--- src/rtl/citadel_cmd_arbiter.sv ---
// Shares the citadel_fpu command port between NREQ requesters and routes responses back in order.
// Optional macro CITADEL_ARB_PRIO0_EN: requester 0 gets fixed absolute priority.
module citadel_cmd_arbiter #(
   parameter int NREQ      = 2,
   parameter int CMD_W     = 160,
   parameter int DATA_W    = 32,
   parameter int TAG_DEPTH = 8
) (
   input  logic                   clk_i,
   input  logic                   rst_ni,
   input  logic [NREQ-1:0]        req_valid_i,
   input  logic [NREQ*CMD_W-1:0]  req_cmd_bi,
   input  logic [NREQ-1:0]        req_wresp_i,
   output logic [NREQ-1:0]        req_ack_o,
   output logic [NREQ-1:0]        resp_valid_o,
   output logic [DATA_W-1:0]      resp_data_bo,
   output logic                   cmd_req_genfifo_req_o,
   output logic [CMD_W-1:0]       cmd_req_genfifo_rdata_bo,
   input  logic                   cmd_req_genfifo_ack_i,
   input  logic                   cmd_resp_genfifo_req_i,
   input  logic [DATA_W-1:0]      cmd_resp_genfifo_wdata_bi,
   output logic                   cmd_resp_genfifo_ack_o,
   output logic                   busy_o,
   output logic                   err_o
);
   localparam int IDW = (NREQ > 1) ? $clog2(NREQ) : 1;
   localparam int PW  = (TAG_DEPTH > 1) ? $clog2(TAG_DEPTH) : 1;
   localparam int CW  = PW + 1;

   logic [IDW-1:0]    rr_ptr;
   logic              out_vld;
   logic [CMD_W-1:0]  out_cmd;
   logic [IDW-1:0]    tag_mem [TAG_DEPTH];
   logic [PW-1:0]     wr_ptr, rd_ptr;
   logic [CW-1:0]     tag_cnt;
   logic [NREQ-1:0]   resp_vld;
   logic [DATA_W-1:0] resp_data;
   logic              err;

   logic              free, pop, push, would_full, grant, found;
   logic [NREQ-1:0]   elig;
   logic [IDW:0]      cand;
   logic [IDW-1:0]    win, win_nxt;
   logic [CMD_W-1:0]  win_cmd;
   logic              win_wresp;

   assign pop        = cmd_resp_genfifo_req_i & (tag_cnt != '0);
   assign would_full = (tag_cnt == CW'(TAG_DEPTH)) & ~pop;
   assign free       = ~out_vld | cmd_req_genfifo_ack_i;
   assign elig       = req_valid_i & ~(req_wresp_i & {NREQ{would_full}});
   // No grant while reset is held, so no requester believes its command was taken.
   assign grant      = rst_ni & free & (|elig);

   always_comb begin
      win   = rr_ptr;
      found = 1'b0;
      cand  = '0;
      for (int i = 0; i < NREQ; i++) begin
         cand = {1'b0, rr_ptr} + (IDW+1)'(i);
         if (cand >= (IDW+1)'(NREQ)) cand = cand - (IDW+1)'(NREQ);
         if (!found && elig[cand[IDW-1:0]]) begin
            win   = cand[IDW-1:0];
            found = 1'b1;
         end
      end
`ifdef CITADEL_ARB_PRIO0_EN
      if (elig[0]) win = '0;
`endif
   end

   assign win_nxt = (win == IDW'(NREQ-1)) ? '0 : win + IDW'(1);

   always_comb begin
      win_cmd   = '0;
      win_wresp = 1'b0;
      for (int k = 0; k < NREQ; k++) begin
         if (win == IDW'(k)) begin
            win_cmd   = req_cmd_bi[k*CMD_W +: CMD_W];
            win_wresp = req_wresp_i[k];
         end
      end
   end

   assign push      = grant & win_wresp;
   assign req_ack_o = grant ? (NREQ'(1) << win) : '0;

   always_ff @(posedge clk_i or negedge rst_ni) begin
      if (!rst_ni) begin
         rr_ptr    <= '0;
         out_vld   <= 1'b0;
         out_cmd   <= '0;
         wr_ptr    <= '0;
         rd_ptr    <= '0;
         tag_cnt   <= '0;
         resp_vld  <= '0;
         resp_data <= '0;
         err       <= 1'b0;
      end else begin
         if (grant) begin
            out_vld <= 1'b1;
            out_cmd <= win_cmd;
`ifdef CITADEL_ARB_PRIO0_EN
            if (win != '0) rr_ptr <= win_nxt;
`else
            rr_ptr <= win_nxt;
`endif
         end else if (cmd_req_genfifo_ack_i) begin
            out_vld <= 1'b0;
         end
         if (push) wr_ptr <= wr_ptr + PW'(1);
         if (pop)  rd_ptr <= rd_ptr + PW'(1);
         tag_cnt  <= tag_cnt + CW'(push) - CW'(pop);
         resp_vld <= pop ? (NREQ'(1) << tag_mem[rd_ptr]) : '0;
         if (pop) resp_data <= cmd_resp_genfifo_wdata_bi;
         // A response with nothing outstanding is dropped and flagged until reset.
         if (cmd_resp_genfifo_req_i & ~pop) err <= 1'b1;
      end
   end

   always_ff @(posedge clk_i) begin
      if (push) tag_mem[wr_ptr] <= win;
   end

   assign cmd_req_genfifo_req_o    = out_vld;
   assign cmd_req_genfifo_rdata_bo = out_cmd;
   assign cmd_resp_genfifo_ack_o   = 1'b1;
   assign resp_valid_o             = resp_vld;
   assign resp_data_bo             = resp_data;
   assign busy_o                   = out_vld | (tag_cnt != '0);
   assign err_o                    = err;
endmodule

--- config.mk ---
export PLATFORM = asap7
export DESIGN_NAME = citadel_cmd_arbiter
export DESIGN_NICKNAME = d
export VERILOG_FILES = /design/src/rtl/citadel_cmd_arbiter.sv
export SDC_FILE = /design/constraint.sdc
export NUM_CORES = 1
export LEC_CHECK = 0
export ABC_AREA = 0
export BUFFER_PORTS_ARGS = -buffer_cell BUFx2_ASAP7_75t_R
export CORE_MARGIN = 1
export CORE_UTILIZATION = 45
export CORNER = TC
export DETAILED_ROUTE_END_ITERATION = 16
export GPL_TIMING_DRIVEN = 0
export PLACE_DENSITY = 0.78
export SYNTH_ARGS = -nofsm -noshare
export SYNTH_HDL_FRONTEND = slang
export SYNTH_SLANG_ARGS = --single-unit
export TNS_END_PERCENT = 1
--- constraint.sdc ---
# times in ps, capacitances in fF
create_clock -name clk_i -period 650 [get_ports clk_i]
set_input_delay 0 -clock clk_i [delete_from_list [all_inputs] [get_ports clk_i]]
set_output_delay 0 -clock clk_i [all_outputs]
set_load 1 [all_outputs]
--- asap7_excerpts/config.mk ---
# Excerpt of asap7/config.mk
# A value set with ?= is a default, which the design's own settings replace.
export DONT_USE_CELLS          = *x1p*_ASAP7* *xp*_ASAP7*
export DONT_USE_CELLS          += SDF* ICG*
export IO_PLACER_H             ?= M4
export IO_PLACER_V             ?= M5
export PLACE_DENSITY ?= 0.60
export MIN_ROUTING_LAYER       ?= M2
export MIN_CLK_ROUTING_LAYER   ?= M4
export MAX_ROUTING_LAYER       ?= M7
--- asap7_excerpts/tech.lef ---
# Excerpt of asap7/lef/asap7_tech_1x_201209.lef
LAYER M2
  TYPE ROUTING ;
  DIRECTION HORIZONTAL ;
  WIDTH 0.018 ;
  PITCH 0.045 0.036 ;
END M2
LAYER M3
  TYPE ROUTING ;
  DIRECTION VERTICAL ;
  PITCH 0.036 ;
  WIDTH 0.018 ;
END M3
LAYER M4
  TYPE ROUTING ;
  DIRECTION HORIZONTAL ;
  PITCH 0.048 ;
  WIDTH 0.024 ;
END M4
LAYER M5
  TYPE ROUTING ;
  DIRECTION VERTICAL ;
  PITCH 0.048 ;
  WIDTH 0.024 ;
END M5
LAYER M6
  TYPE ROUTING ;
  DIRECTION HORIZONTAL ;
  PITCH 0.064 ;
  WIDTH 0.032 ;
END M6
LAYER M7
  TYPE ROUTING ;
  DIRECTION VERTICAL ;
  PITCH 0.064 ;
  WIDTH 0.032 ;
  TYPE ROUTING ;
  DIRECTION VERTICAL ;
END M7
# Excerpt of asap7/lef/asap7sc7p5t_28_R_1x_220121a.lef
SITE asap7sc7p5t
  CLASS CORE ;
  SIZE 0.054 BY 0.270 ;
END asap7sc7p5t
--- asap7_excerpts/setRC.tcl ---
# Excerpt of asap7/setRC.tcl
# kohm/um and fF/um, for estimates until the routed wires are extracted.
set_layer_rc -layer M2 -resistance 4.62311E-02 -capacitance 1.84542E-01
set_layer_rc -layer M3 -resistance 3.63251E-02 -capacitance 1.53955E-01
set_layer_rc -layer M4 -resistance 2.03083E-02 -capacitance 1.89434E-01
set_layer_rc -layer M5 -resistance 1.93005E-02 -capacitance 1.71593E-01
set_layer_rc -layer M6 -resistance 1.18619E-02 -capacitance 1.76146E-01
set_layer_rc -layer M7 -resistance 1.25311E-02 -capacitance 1.47030E-01
set_wire_rc -signal -resistance 3.23151E-02 -capacitance 1.73323E-01
set_wire_rc -clock -resistance 5.13971E-02 -capacitance 1.44549E-01
--- asap7_excerpts/cells.lib ---
/* Excerpt of the cell library that the flow read, with its values unchanged. It holds, for a
   selection of cell families, the type with the most total area after synthesis of run 1. It also
   covers part of the worst setup path after layout of run 1. Delay tables are given for some arcs
   of that path. Where several tables fit an arc's edges, the slowest sets its delay; tables that
   set no delay on this path are left out. Units and nominal conditions, the same in each file, are
   given once. Everything else is left out. */
/* asap7/lib/NLDM/asap7sc7p5t_AO_RVT_TT_nldm_211120.lib.gz */
library (asap7sc7p5t_AO_RVT_TT_nldm_211120) {
  delay_model : table_lookup;
  capacitive_load_unit (1,ff);
  leakage_power_unit : "1pW";
  time_unit : "1ps";
  voltage_unit : "1V";
  input_threshold_pct_fall : 50;
  input_threshold_pct_rise : 50;
  nom_temperature : 25;
  nom_voltage : 0.7;
  output_threshold_pct_fall : 50;
  output_threshold_pct_rise : 50;
  slew_lower_threshold_pct_fall : 10;
  slew_lower_threshold_pct_rise : 10;
  slew_upper_threshold_pct_fall : 90;
  slew_upper_threshold_pct_rise : 90;
  operating_conditions (PVT_0P7V_25C) {
    process : 1;
    temperature : 25;
    voltage : 0.7;
  }
  lu_table_template (delay_template_7x7_x1) {
    variable_1 : input_net_transition;
    variable_2 : total_output_net_capacitance;
  }
  cell (AO221x1_ASAP7_75t_R) {
    area : 0.1458;
    pin (Y) {
      direction : output;
      function : "(A1 * A2) + (B1 * B2) + (C)";
      max_capacitance : 46.08;
      timing () {
        related_pin : "B2";
        timing_sense : positive_unate;
        timing_type : combinational;
        when : "(A1 * !A2 * B1 * !C)";
        cell_fall (delay_template_7x7_x1) {
          index_1 ("5, 10, 20, 40, 80, 160, 320");
          index_2 ("0.72, 1.44, 2.88, 5.76, 11.52, 23.04, 46.08");
          values ( \
            "27.4815, 31.0842, 37.031, 47.3504, 66.5063, 103.988, 178.705", \
            "28.7274, 32.323, 38.2752, 48.5892, 67.7418, 105.237, 179.954", \
            "31.5795, 35.1808, 41.1322, 51.4441, 70.6053, 108.109, 182.826", \
            "37.4511, 41.0643, 47.0071, 57.3157, 76.4783, 113.978, 188.697", \
            "46.1815, 49.9456, 56.0255, 66.5687, 85.921, 123.458, 198.176", \
            "58.1104, 62.0602, 68.2256, 78.9749, 98.3479, 136.295, 211.041", \
            "74.079, 78.5137, 85.2404, 96.1473, 115.476, 153.167, 228.291" \
          );
        }
      }
    }
    pin (A1) {
      direction : input;
      capacitance : 0.47191;
      rise_capacitance : 0.464921;
      fall_capacitance : 0.47191;
    }
    pin (A2) {
      direction : input;
      capacitance : 0.437606;
      rise_capacitance : 0.435392;
      fall_capacitance : 0.437606;
    }
    pin (B1) {
      direction : input;
      capacitance : 0.517836;
      rise_capacitance : 0.517645;
      fall_capacitance : 0.517836;
    }
    pin (B2) {
      direction : input;
      capacitance : 0.484954;
      rise_capacitance : 0.484954;
      fall_capacitance : 0.479405;
    }
    pin (C) {
      direction : input;
      capacitance : 0.481658;
      rise_capacitance : 0.475252;
      fall_capacitance : 0.481658;
    }
  }
}
/* asap7/lib/NLDM/asap7sc7p5t_INVBUF_RVT_TT_nldm_220122.lib.gz */
library (asap7sc7p5t_INVBUF_RVT_TT_nldm_211120) {
  lu_table_template (delay_template_7x7_x1) {
    variable_1 : input_net_transition;
    variable_2 : total_output_net_capacitance;
  }
  cell (BUFx2_ASAP7_75t_R) {
    area : 0.0729;
    pin (Y) {
      direction : output;
      function : "A";
      max_capacitance : 92.16;
      timing () {
        related_pin : "A";
        timing_sense : positive_unate;
        timing_type : combinational;
        cell_fall (delay_template_7x7_x1) {
          index_1 ("5, 10, 20, 40, 80, 160, 320");
          index_2 ("1.44, 2.88, 5.76, 11.52, 23.04, 46.08, 92.16");
          values ( \
            "18.469, 21.5177, 26.7805, 36.4587, 55.2937, 92.8053, 167.651", \
            "20.1543, 23.2247, 28.4881, 38.1668, 57.0363, 94.5265, 169.396", \
            "23.8343, 26.8191, 32.0155, 41.7962, 60.6564, 98.2173, 173.081", \
            "30.2713, 33.4216, 38.7057, 48.4234, 67.1997, 104.667, 179.54", \
            "39.1506, 42.5447, 48.1008, 57.9234, 76.8625, 114.324, 189.127", \
            "51.4428, 55.2048, 61.1634, 71.2342, 90.1515, 127.804, 202.553", \
            "67.8243, 72.1925, 78.8022, 89.4095, 108.375, 145.638, 220.33" \
          );
        }
      }
    }
    pin (A) {
      direction : input;
      capacitance : 0.534279;
      rise_capacitance : 0.534279;
      fall_capacitance : 0.53423;
    }
  }
}
/* asap7/lib/NLDM/asap7sc7p5t_OA_RVT_TT_nldm_211120.lib.gz */
library (asap7sc7p5t_OA_RVT_TT_nldm_211120) {
  cell (OA21x2_ASAP7_75t_R) {
    area : 0.10206;
    leakage_power () {
      value : 177.822;
    }
    pin (Y) {
      direction : output;
      function : "(A1 * B) + (A2 * B)";
      max_capacitance : 92.16;
    }
    pin (A1) {
      direction : input;
      capacitance : 0.554684;
      rise_capacitance : 0.547145;
      fall_capacitance : 0.554684;
    }
    pin (A2) {
      direction : input;
      capacitance : 0.584891;
      rise_capacitance : 0.583924;
      fall_capacitance : 0.584891;
    }
    pin (B) {
      direction : input;
      capacitance : 0.572654;
      rise_capacitance : 0.572654;
      fall_capacitance : 0.565111;
    }
  }
}
/* asap7/lib/NLDM/asap7sc7p5t_SEQ_RVT_TT_nldm_220123.lib */
library (asap7sc7p5t_SEQ_RVT_TT_nldm_220123) {
  cell (DFFASRHQNx1_ASAP7_75t_R) {
    area : 0.37908;
    leakage_power () {
      value : 288.555;
    }
    pin (QN) {
      direction : output;
      function : "IQN";
      max_capacitance : 46.08;
    }
    pin (CLK) {
      direction : input;
      capacitance : 0.462899;
      rise_capacitance : 0.462899;
      fall_capacitance : 0.461096;
    }
    pin (D) {
      direction : input;
      capacitance : 0.561679;
      rise_capacitance : 0.561679;
      fall_capacitance : 0.558755;
    }
    pin (RESETN) {
      direction : input;
      capacitance : 0.73979;
      rise_capacitance : 0.73979;
      fall_capacitance : 0.737324;
    }
    pin (SETN) {
      direction : input;
      capacitance : 1.07945;
      rise_capacitance : 1.07724;
      fall_capacitance : 1.07945;
    }
    ff (IQN,IQNN) {
      clear : "!SETN";
      clocked_on : "CLK";
      next_state : "!D";
      preset : "!RESETN";
    }
  }
}
/* asap7/lib/NLDM/asap7sc7p5t_SIMPLE_RVT_TT_nldm_211120.lib.gz */
library (asap7sc7p5t_SIMPLE_RVT_TT_nldm_211120) {
  cell (AND2x2_ASAP7_75t_R) {
    area : 0.08748;
    leakage_power () {
      value : 149.786;
    }
    pin (Y) {
      direction : output;
      function : "(A * B)";
      max_capacitance : 92.16;
    }
    pin (A) {
      direction : input;
      capacitance : 0.483326;
      rise_capacitance : 0.483326;
      fall_capacitance : 0.470103;
    }
    pin (B) {
      direction : input;
      capacitance : 0.526322;
      rise_capacitance : 0.526025;
      fall_capacitance : 0.526322;
    }
  }
  cell (OR3x1_ASAP7_75t_R) {
    area : 0.08748;
    leakage_power () {
      value : 98.7865;
    }
    pin (Y) {
      direction : output;
      function : "(A) + (B) + (C)";
      max_capacitance : 46.08;
    }
    pin (A) {
      direction : input;
      capacitance : 0.591509;
      rise_capacitance : 0.591509;
      fall_capacitance : 0.589412;
    }
    pin (B) {
      direction : input;
      capacitance : 0.553062;
      rise_capacitance : 0.541743;
      fall_capacitance : 0.553062;
    }
    pin (C) {
      direction : input;
      capacitance : 0.553348;
      rise_capacitance : 0.540973;
      fall_capacitance : 0.553348;
    }
  }
}
# ---- Cells and area after synthesis of run 1, for the excerpt's cell types
# cell n area_um2
set synth_cell_usage {}
lappend synth_cell_usage {DFFASRHQNx1 207 78.470}
lappend synth_cell_usage {AND2x2 323 28.256}
lappend synth_cell_usage {OA21x2 169 17.248}
lappend synth_cell_usage {OR3x1 169 14.784}
lappend synth_cell_usage {BUFx2 42 3.062}
lappend synth_cell_usage {AO221x1 1 0.146}
lappend synth_cell_usage {{other types (30)} 414 31.682}
lappend synth_cell_usage {total 1325 173.648}

# ---- Cell delays on the worst setup path of the routed design of run 1
# With extracted wires. A load is pins plus wire; the timer also models wire resistance, so a delay can differ from the table's value at that load.
dict set report layout_path_start {
  path_kind {register to register}
  launch_clock_arrival_ps 99.7
}
# cell pins edge_in_out wire_delay_in_ps input_slew_ps load_cap_fF arc_delay_ps out_arrival_ps
set layout_arcs {}
lappend layout_arcs {DFFASRHQNx1 {CLK to QN} {rise to fall} 0.0 14.5 5.91 84.1 183.8}
lappend layout_arcs {AND3x4 {C to Y} {fall to fall} 1.0 59.2 4.43 48.0 232.7}
lappend layout_arcs {AO31x2 {A2 to Y} {fall to fall} 0.7 16.4 3.38 26.0 259.4}
lappend layout_arcs {AO221x1 {B2 to Y} {fall to fall} 0.4 16.3 2.27 37.4 297.2}
lappend layout_arcs {BUFx2 {A to Y} {fall to fall} 0.2 23.3 11.82 39.3 336.8}
lappend layout_arcs {BUFx3 {A to Y} {fall to fall} 2.6 50.2 9.06 40.1 379.4}
lappend layout_arcs {OA21x2 {A1 to Y} {fall to fall} 0.8 27.4 3.22 33.4 413.6}
lappend layout_arcs {OAI21x1 {A1 to Y} {fall to rise} 0.2 17.8 1.53 17.6 431.4}
lappend layout_arcs {FAx1 {CI to CON} {rise to fall} 0.1 22.0 1.07 21.5 453.0}
lappend layout_arcs {XOR2x2 {A to Y} {fall to rise} 0.1 28.7 1.12 38.4 491.6}
lappend layout_arcs {XNOR2x2 {B to Y} {rise to fall} 0.1 12.1 0.77 34.5 526.1}
dict set report layout_capture {
  t_arrival_ps 526.2
  required_ps 745.0
  setup_slack_ps 218.8
}

==> flow_summary.ini, run 1 <==
[logic_synthesis]
synth-seq-area-share = 0.4653
synth-seq-cells = 215
syn_avg_cell_area_um2 = 0.1311
syn-cell-area_um2 = 173.6
yosysWarnings = 1
ys_types = 36
synthCells = 1325

[layout]
layout.nets = 3489
num_antenna_cells = 0
syn_to_final_growth_pct = 78.14
final_common_cell = BUFx2
seqCellArea_um2 = 80.80
finalInstanceArea_um2 = 309.3
final_cell_mix = BUFx2, AND2x2, INVx1
drive_above_1_share = 0.7075
final_util = 0.8118
n_fill_cell = 1261
multi_input_area_um2 = 75.66

[route]
post-route-drc-count = 0
antenna_left = 0
route.m4.wl_mm = 1.342
finalWirelength_mm = 7.812
drtIter0Drc = 451
m3_length_mm = 3.984
firstDrtPassIters = 4
viasPerCell = 6.502
vias = 21390
wl_per_cell_um = 2.375
m2Wirelength_mm = 1.954

[sta]
maxSlewViolCount = 0
period_needed_ps = 431.2
max_freq_mhz = 2319
holdWs_ps = -3.483
worstMarginPinSlew_ps = 183.7
finalSetupViolations = 0
rsz0062_at_grt = false
timing.final.crit_share = 0.6633
finalHoldViolCount = 40
relSlewSlack = 0.4259
finClkSkew_ps = 9.898

[power_and_ir_drop]
cellLeakagePower_nw = 253.1
swShare = 0.3297
powerDensity_nw_per_um2 = 6357
pwr-share-clk = 0.181
p_sw_mw = 0.6484
p_int_mw = 1.318
combPwrFrac = 0.519
p_seq_frac = 0.300
ir_drop_v = 0.002255

[global_routing]
grt_pass1_wl_mm = 8.739
grt_most_used_layer = M3
grt.overflow.total = 0
first_global_vias = 16920
m4_usage = 0.06950
grt.total_usage = 0.1470
grt_max_degree = 78
global_route.usage.m2 = 0.2920
m3_usage = 0.3155

[floorplanning]
initial_utilization = 0.4557
core_um2 = 381.1
die_y_um = 21.64
ioPinCount = 560
die_area_um2 = 468.4
fp.dieW_um = 21.64
num_rows = 72

[placed_design]
port_buffers = 558
dpl_cell_area_um2 = 228.5
finalWeightedCongestion = 0.6127
place_hpwl_mm = 4.065

[worst_hold_path]
hold-path-endpoint = cmd_req_genfifo_rdata_bo[85]
hold_depth = 6
worstHoldPathType = in -> reg
hp-start = req_cmd_bi[85]

[cts]
post_cts.repair.setup_buffers = 0
cts_root_buffer = BUFx4
cts_buffers = 27
htree_levels = 1
clk_pin_slew_ps = 16
cts_tree = done
clock_latency_ps = 102
clockBufferDepth = 3
cts_sinks = 215

[critical_path]
cp-start-kind = register
r2r_slack_ps = 219
worst-setup-path-type = reg -> reg
worst_setup_path_end_kind = register
required_ps = 745
r2r_cells = 10
critical_path_arrival_ps = 526
critPathMaxFanout = 10
worstReg2RegStart = tag_cnt[0]
r2r-end = tag_cnt[2]

[status]
status = complete, but fails checks
violations = hold timing

[run]
cap_violations = 0
-- cells by family (layout without fill, tap and decap cells) --
family	count (synthesis)	in the layout	share of synthesized area
xor+xnor	9	9	0.008312
buf+inv	308	1921	0.09874
other cells	1	208	0.0002519
fa+ha+maj	3	3	0.002771
simple gates	562	562	0.2868
compound gates	227	227	0.1378
flops	215	215	0.4653
-- cell usage after synthesis, drive strengths merged --
library cell,count,area [µm²]
XNOR2,7,1.123
TIEHI,1,0.04374
AND4,3,0.3062
AO221,1,0.1458
AND5,5,0.5832
DFFHQN,8,2.333
AOI21,4,0.4666
BUF,92,7.698
OA211,6,0.6998
XOR2,2,0.3208
NAND3,1,0.1604
OR4,4,0.4082
MAJ,2,0.2770
DFFASRHQN,207,78.47
NAND2,9,0.7873
OR2,2,0.2624
AOI211,1,0.1750
AO31,2,0.4666
AND3,38,3.441
NOR2,4,0.3499
AO21,36,3.149
OR3,169,14.78
INV,216,9.448
AO211,2,0.4666
OAI21,2,0.2333
OA21,169,17.25
AND2,323,28.26
OR5,4,0.4666
OA31,4,0.8748
FA,1,0.2041
-- sequential cells by signal, indices dropped and copies added (netlist names) --
signal,flops
cmd_req_genfifo_rdata_bo,160
cmd_req_genfifo_req_o,1
err_o,1
rd_ptr,3
resp_data_bo,32
resp_valid_o,2
rr_ptr,1
tag_cnt,4
tag_mem,8
wr_ptr,3
-- metrics by stage --
step | power, mW | std cells | hold slack [ps] | setup TNS (ps) | setup WS (ps)
finish | 1.967 | 3289 | -3.483 | 0 | 218.8
global route | 2.009 | 3289 | -8.000 | 0 | 213.4
CTS | 1.776 | 2740 | -39.52 | 0 | 225.4
detailed placement | 1.324 | 2236 | 13.15 | 0 | 228.4
global placement | 1.317 | 2234 | 27.25 | -3972 | -96.29
floorplan | 1.092 | 1532 | -21.16 | 0 | 262.8
-- repair_timing --
action                                  in CTS  in global routing
endpoints found under the setup margin       0                  0
hold buffers                               458                549
hold endpoints to repair                   417                199
-- final cells by class --
cell class	count	share of cell area
multi-input cells	801	0.2446
plain buffers	92	0.02489
well taps	144	0.01357
clock buffers	44	0.02281
repair buffers	1567	0.3725
tie cells	208	0.02941
clock inverters	2	0.0004713
inverters	216	0.03054
flip-flops and latches	215	0.2612
-- worst max-delay path, cell delays in order (launching register included) --
cell and delay (ps):
DFFASRHQNx1 84, AND3x4 48, AO31x2 26, AO221x1 37
BUFx2 39, BUFx3 40, OA21x2 33, OAI21x1 18
FAx1 22, XOR2x2 38, XNOR2x2 34
-- worst max-delay path by stage --
stage | start | to | slack, ps | depth (start not counted)
2_1_floorplan | tag_cnt[0] | tag_cnt[2] | 263 | 10
5_1_grt | tag_cnt[0] | tag_cnt[2] | 213 | 10
3_5_place_dp | tag_cnt[0] | tag_cnt[2] | 228 | 10
4_1_cts | tag_cnt[0] | tag_cnt[2] | 225 | 10
6_report | tag_cnt[0] | tag_cnt[2] | 219 | 10
3_3_place_gp | rst_ni | tag_cnt[2] | -96 | 10
-- power by group through the flow --
stage	registers [mW]	clock network (mW)	logic [mW]
after floorplan	0.583	0	0.508
after global placement	0.590	0	0.727
after detailed placement	0.590	0	0.734
after CTS	0.581	0.350	0.844
after global routing	0.593	0.366	1.05
final	0.590	0.355	1.02
-- layer usage --
layer  share of wire  vias to the layer above
M2              0.25                    10760
M7           0.00090                        -
M5             0.066                       12
M4              0.17                      506
M1                 -                     7572
M3              0.51                     2536
M6            0.0010                        2
(Power assumes the default switching activity.)
==> run 2, diff against run 1 <==
--- a/config.mk
+++ b/config.mk
@@ -5,14 +5,14 @@
 export SDC_FILE = /design/constraint.sdc
 export NUM_CORES = 1
 export LEC_CHECK = 0
-export ABC_AREA = 0
+export ABC_AREA = 1
 export BUFFER_PORTS_ARGS = -buffer_cell BUFx2_ASAP7_75t_R
 export CORE_MARGIN = 1
 export CORE_UTILIZATION = 45
 export CORNER = TC
 export DETAILED_ROUTE_END_ITERATION = 16
 export GPL_TIMING_DRIVEN = 0
-export PLACE_DENSITY = 0.78
+export PLACE_DENSITY = 0.8
 export SYNTH_ARGS = -nofsm -noshare
 export SYNTH_HDL_FRONTEND = slang
 export SYNTH_SLANG_ARGS = --single-unit
==> constraint.sdc (replaced) <==
# times in ps, capacitances in fF
create_clock -name clk_i -period 440 [get_ports clk_i]
set_input_delay 0 -clock clk_i [delete_from_list [all_inputs] [get_ports clk_i]]
set_output_delay 0 -clock clk_i [all_outputs]
set_load 1 [all_outputs]
==> run 2 against run 1 <==
Against the previous run:
- non-clock buffer count decreased by 175
- die area decreased by 13%
- core utilization increased by 2.0 points
- highest routed layer unchanged
- worst hold slack got worse by 71 ps
- the flow still finishes with violations (hold timing)
- global-route usage increased by 1.6 points
- clock-buffer cell count unchanged
- area after synthesis decreased by 14%
- clock skew decreased by 2.9 ps
==> flow_summary.ini, run 2 <==
[critical_path]
cp_top_family = buffers and inverters
cp_slowest_stage_delay_ps = 82
crit_slowest_cell = DFFASRHQNx1
cpMostUsedCell = BUFx2
worst_setup_path_end_kind = register
critPathMaxFanout = 10
critPathBufInv = 4
critical_path_arrival_ps = 511
cp-start-kind = register
required_ps = 532
worst-setup-path-type = reg -> reg
path_cells = NOR2x1 > NAND2x1 > NOR2x1 > AOI21x1 > OA21x2 > BUFx2 > BUFx2 > BUFx2 > NOR2x1 > AO221x1 > BUFx2

[route]
drtIter0Drc = 534
viasPerCell = 6.967
wl_per_cell_um = 2.723
m3_length_mm = 3.731
vias = 19490
route.m4.wl_mm = 1.387
firstDrtPassIters = 5
finalWirelength_mm = 7.616
antenna_left = 0
m2Wirelength_mm = 1.753
post-route-drc-count = 0

[floorplanning]
num_rows = 67
fp.dieW_um = 20.23
core_um2 = 329.2
die_area_um2 = 409.3
ioPinCount = 560
die_y_um = 20.23
initial_utilization = 0.4543

[cts]
cts_buffers = 27
htree_levels = 1
cts_tree = done
clock_latency_ps = 101
clk_pin_slew_ps = 16
clockBufferDepth = 3
cts_root_buffer = BUFx4
cts_sinks = 215

[layout]
finalInstanceArea_um2 = 273.8
layout.nets = 3008
syn_to_final_growth_pct = 83.09
drive_above_1_share = 0.5828
final_cell_mix = BUFx2, INVx1, TIEHIx1
fin_cells = 2797
largest_reg_flops = 160
num_antenna_cells = 0
n_fill_cell = 998
final_common_cell = BUFx2

[global_routing]
grt_pass1_wl_mm = 8.316
m4_usage = 0.07589
global_route.usage.m2 = 0.3190
first_global_vias = 14870
grt_most_used_layer = M3
grt.overflow.total = 0
grt_max_degree = 80
grt.total_usage = 0.1632
m3_usage = 0.3282

[sta]
holdWs_ps = -74.09
maxSlewViolCount = 0
max_freq_mhz = 2392
rsz0062_at_grt = false
period_needed_ps = 418.0
worstMarginPinSlew_ps = 268.7
finalSetupViolations = 0
finalHoldViolCount = 152
relSlewSlack = 0.1604
timing.final.crit_share = 0.9501
setup-tns-final_ps = 0
finClkSkew_ps = 6.960

[logic_synthesis]
yosys.area.top_type = DFFASRHQNx1
yosysWarnings = 1
synthTopCellsByCount = INVx1, DFFASRHQNx1, NOR2x1
netlist.area_leader.share = 0.5247
yosysMostFrequentCell = INVx1
synth.top_cells.by_area = DFFASRHQNx1, AO221x1, NOR2x1, INVx1, BUFx2
synth-seq-cells = 215
syn_avg_cell_area_um2 = 0.1511
ys.flop_type = DFFASRHQNx1
synth-seq-area-share = 0.5403
synthCells = 990
ys_types = 27
synthArstFlopShare = 0.9628
syn-cell-area_um2 = 149.6

[power_and_ir_drop]
power.total_mw = 2.411
cellLeakagePower_nw = 190.6
ir_drop_v = 0.003227
powerDensity_nw_per_um2 = 8804

[placed_design]
place_hpwl_mm = 3.893
dpl_cell_area_um2 = 204.1
port_buffers = 558
dpl.cell_count = 1891
finalWeightedCongestion = 0.6232

[status]
violations = hold timing
status = complete, but fails checks

[run]
cap_violations = 0

[worst_hold_path]
worstHoldPathType = in -> reg
## run 2: cell types whose count changed after synthesis, sizes merged, moves of 9 or more
cell,before,now
AND2,323,5
AO221,1,160
AND3,38,4
OAI21,2,11
NAND2,9,26
NOR2,4,208
BUF,92,63
OA21,169,4
OR3,169,4
## run 2: through the flow
step / util / worst slack, ps
2_1_floorplan: - / 61.47
3_3_place_gp: 0.6173 / -341.3
3_5_place_dp: 0.6201 / 1.285
4_1_cts: 0.7274 / 1.115
5_1_grt: 0.8318 / 8.000
6_report: 0.8318 / 21.95
## run 2: cell families after synthesis
group	share of synthesized area
AO/OA/AOI/OAI	0.2010
XOR/XNOR	0.009748
adder cells (fa/ha/maj)	0.001365
buffers and inverters	0.09524
flip-flops	0.5403
other	0.0002925
AND/OR/NAND/NOR	0.1521
## run 2: layer usage
metal	vias up	part of all wire
M1	6368	-
M2	9568	0.23
M3	2857	0.49
M4	676	0.18
M5	14	0.096
M6	4	0.00066
M7	-	0.0012
## run 2: power breakdown
group,switching (mW),internal [mW],leakage [nW]
clock,0.225,0.278,8.84
combinational,0.479,0.562,144
sequential,0.144,0.723,37.3
## run 2: repair_timing
item,in CTS,in global routing
setup endpoints to repair,2,3
setup buffers,2,2
hold endpoints to repair,415,207
gates cloned,0,0
gates resized for setup,3,0
hold buffers,389,468
pin swaps,1,0
## run 2: worst paths after layout
check                                      from                             to  slack (ps)  cells after the start
max in group asynchronous                rst_ni                resp_valid_o[1]         305                      8
worst max register to register       tag_cnt[3]  cmd_req_genfifo_rdata_bo[154]          22                     11
worst min register to register       tag_mem[6]                     tag_mem[6]          66                      2
min in group asynchronous                rst_ni   cmd_req_genfifo_rdata_bo[47]          18                      8
worst max-delay path                 tag_cnt[3]  cmd_req_genfifo_rdata_bo[154]          22                     11
worst min-delay path            req_cmd_bi[200]   cmd_req_genfifo_rdata_bo[40]         -74                      2
## run 2: cell type report
class                   count  area [µm²]  share of cell area
clock inverters             1      0.1021           0.0003727
flip-flops and latches    215       80.80              0.2951
tie cells                 208       9.098             0.03323
well taps                 134       3.907             0.01427
clock buffers              44       6.605             0.02412
multi-input cells         491       54.47              0.1989
plain buffers              63       4.695             0.01714
repair buffers           1421       104.5              0.3817
inverters                 220       9.637             0.03520
## run 2: worst reg2reg max path, delay by kind of cell (launching register included)
kind / cells / stage delay (ps)
AND/OR/NAND/NOR: 4 / 82
buffers and inverters: 4 / 156
flip-flops: 1 / 82
AO/OA/AOI/OAI: 3 / 91
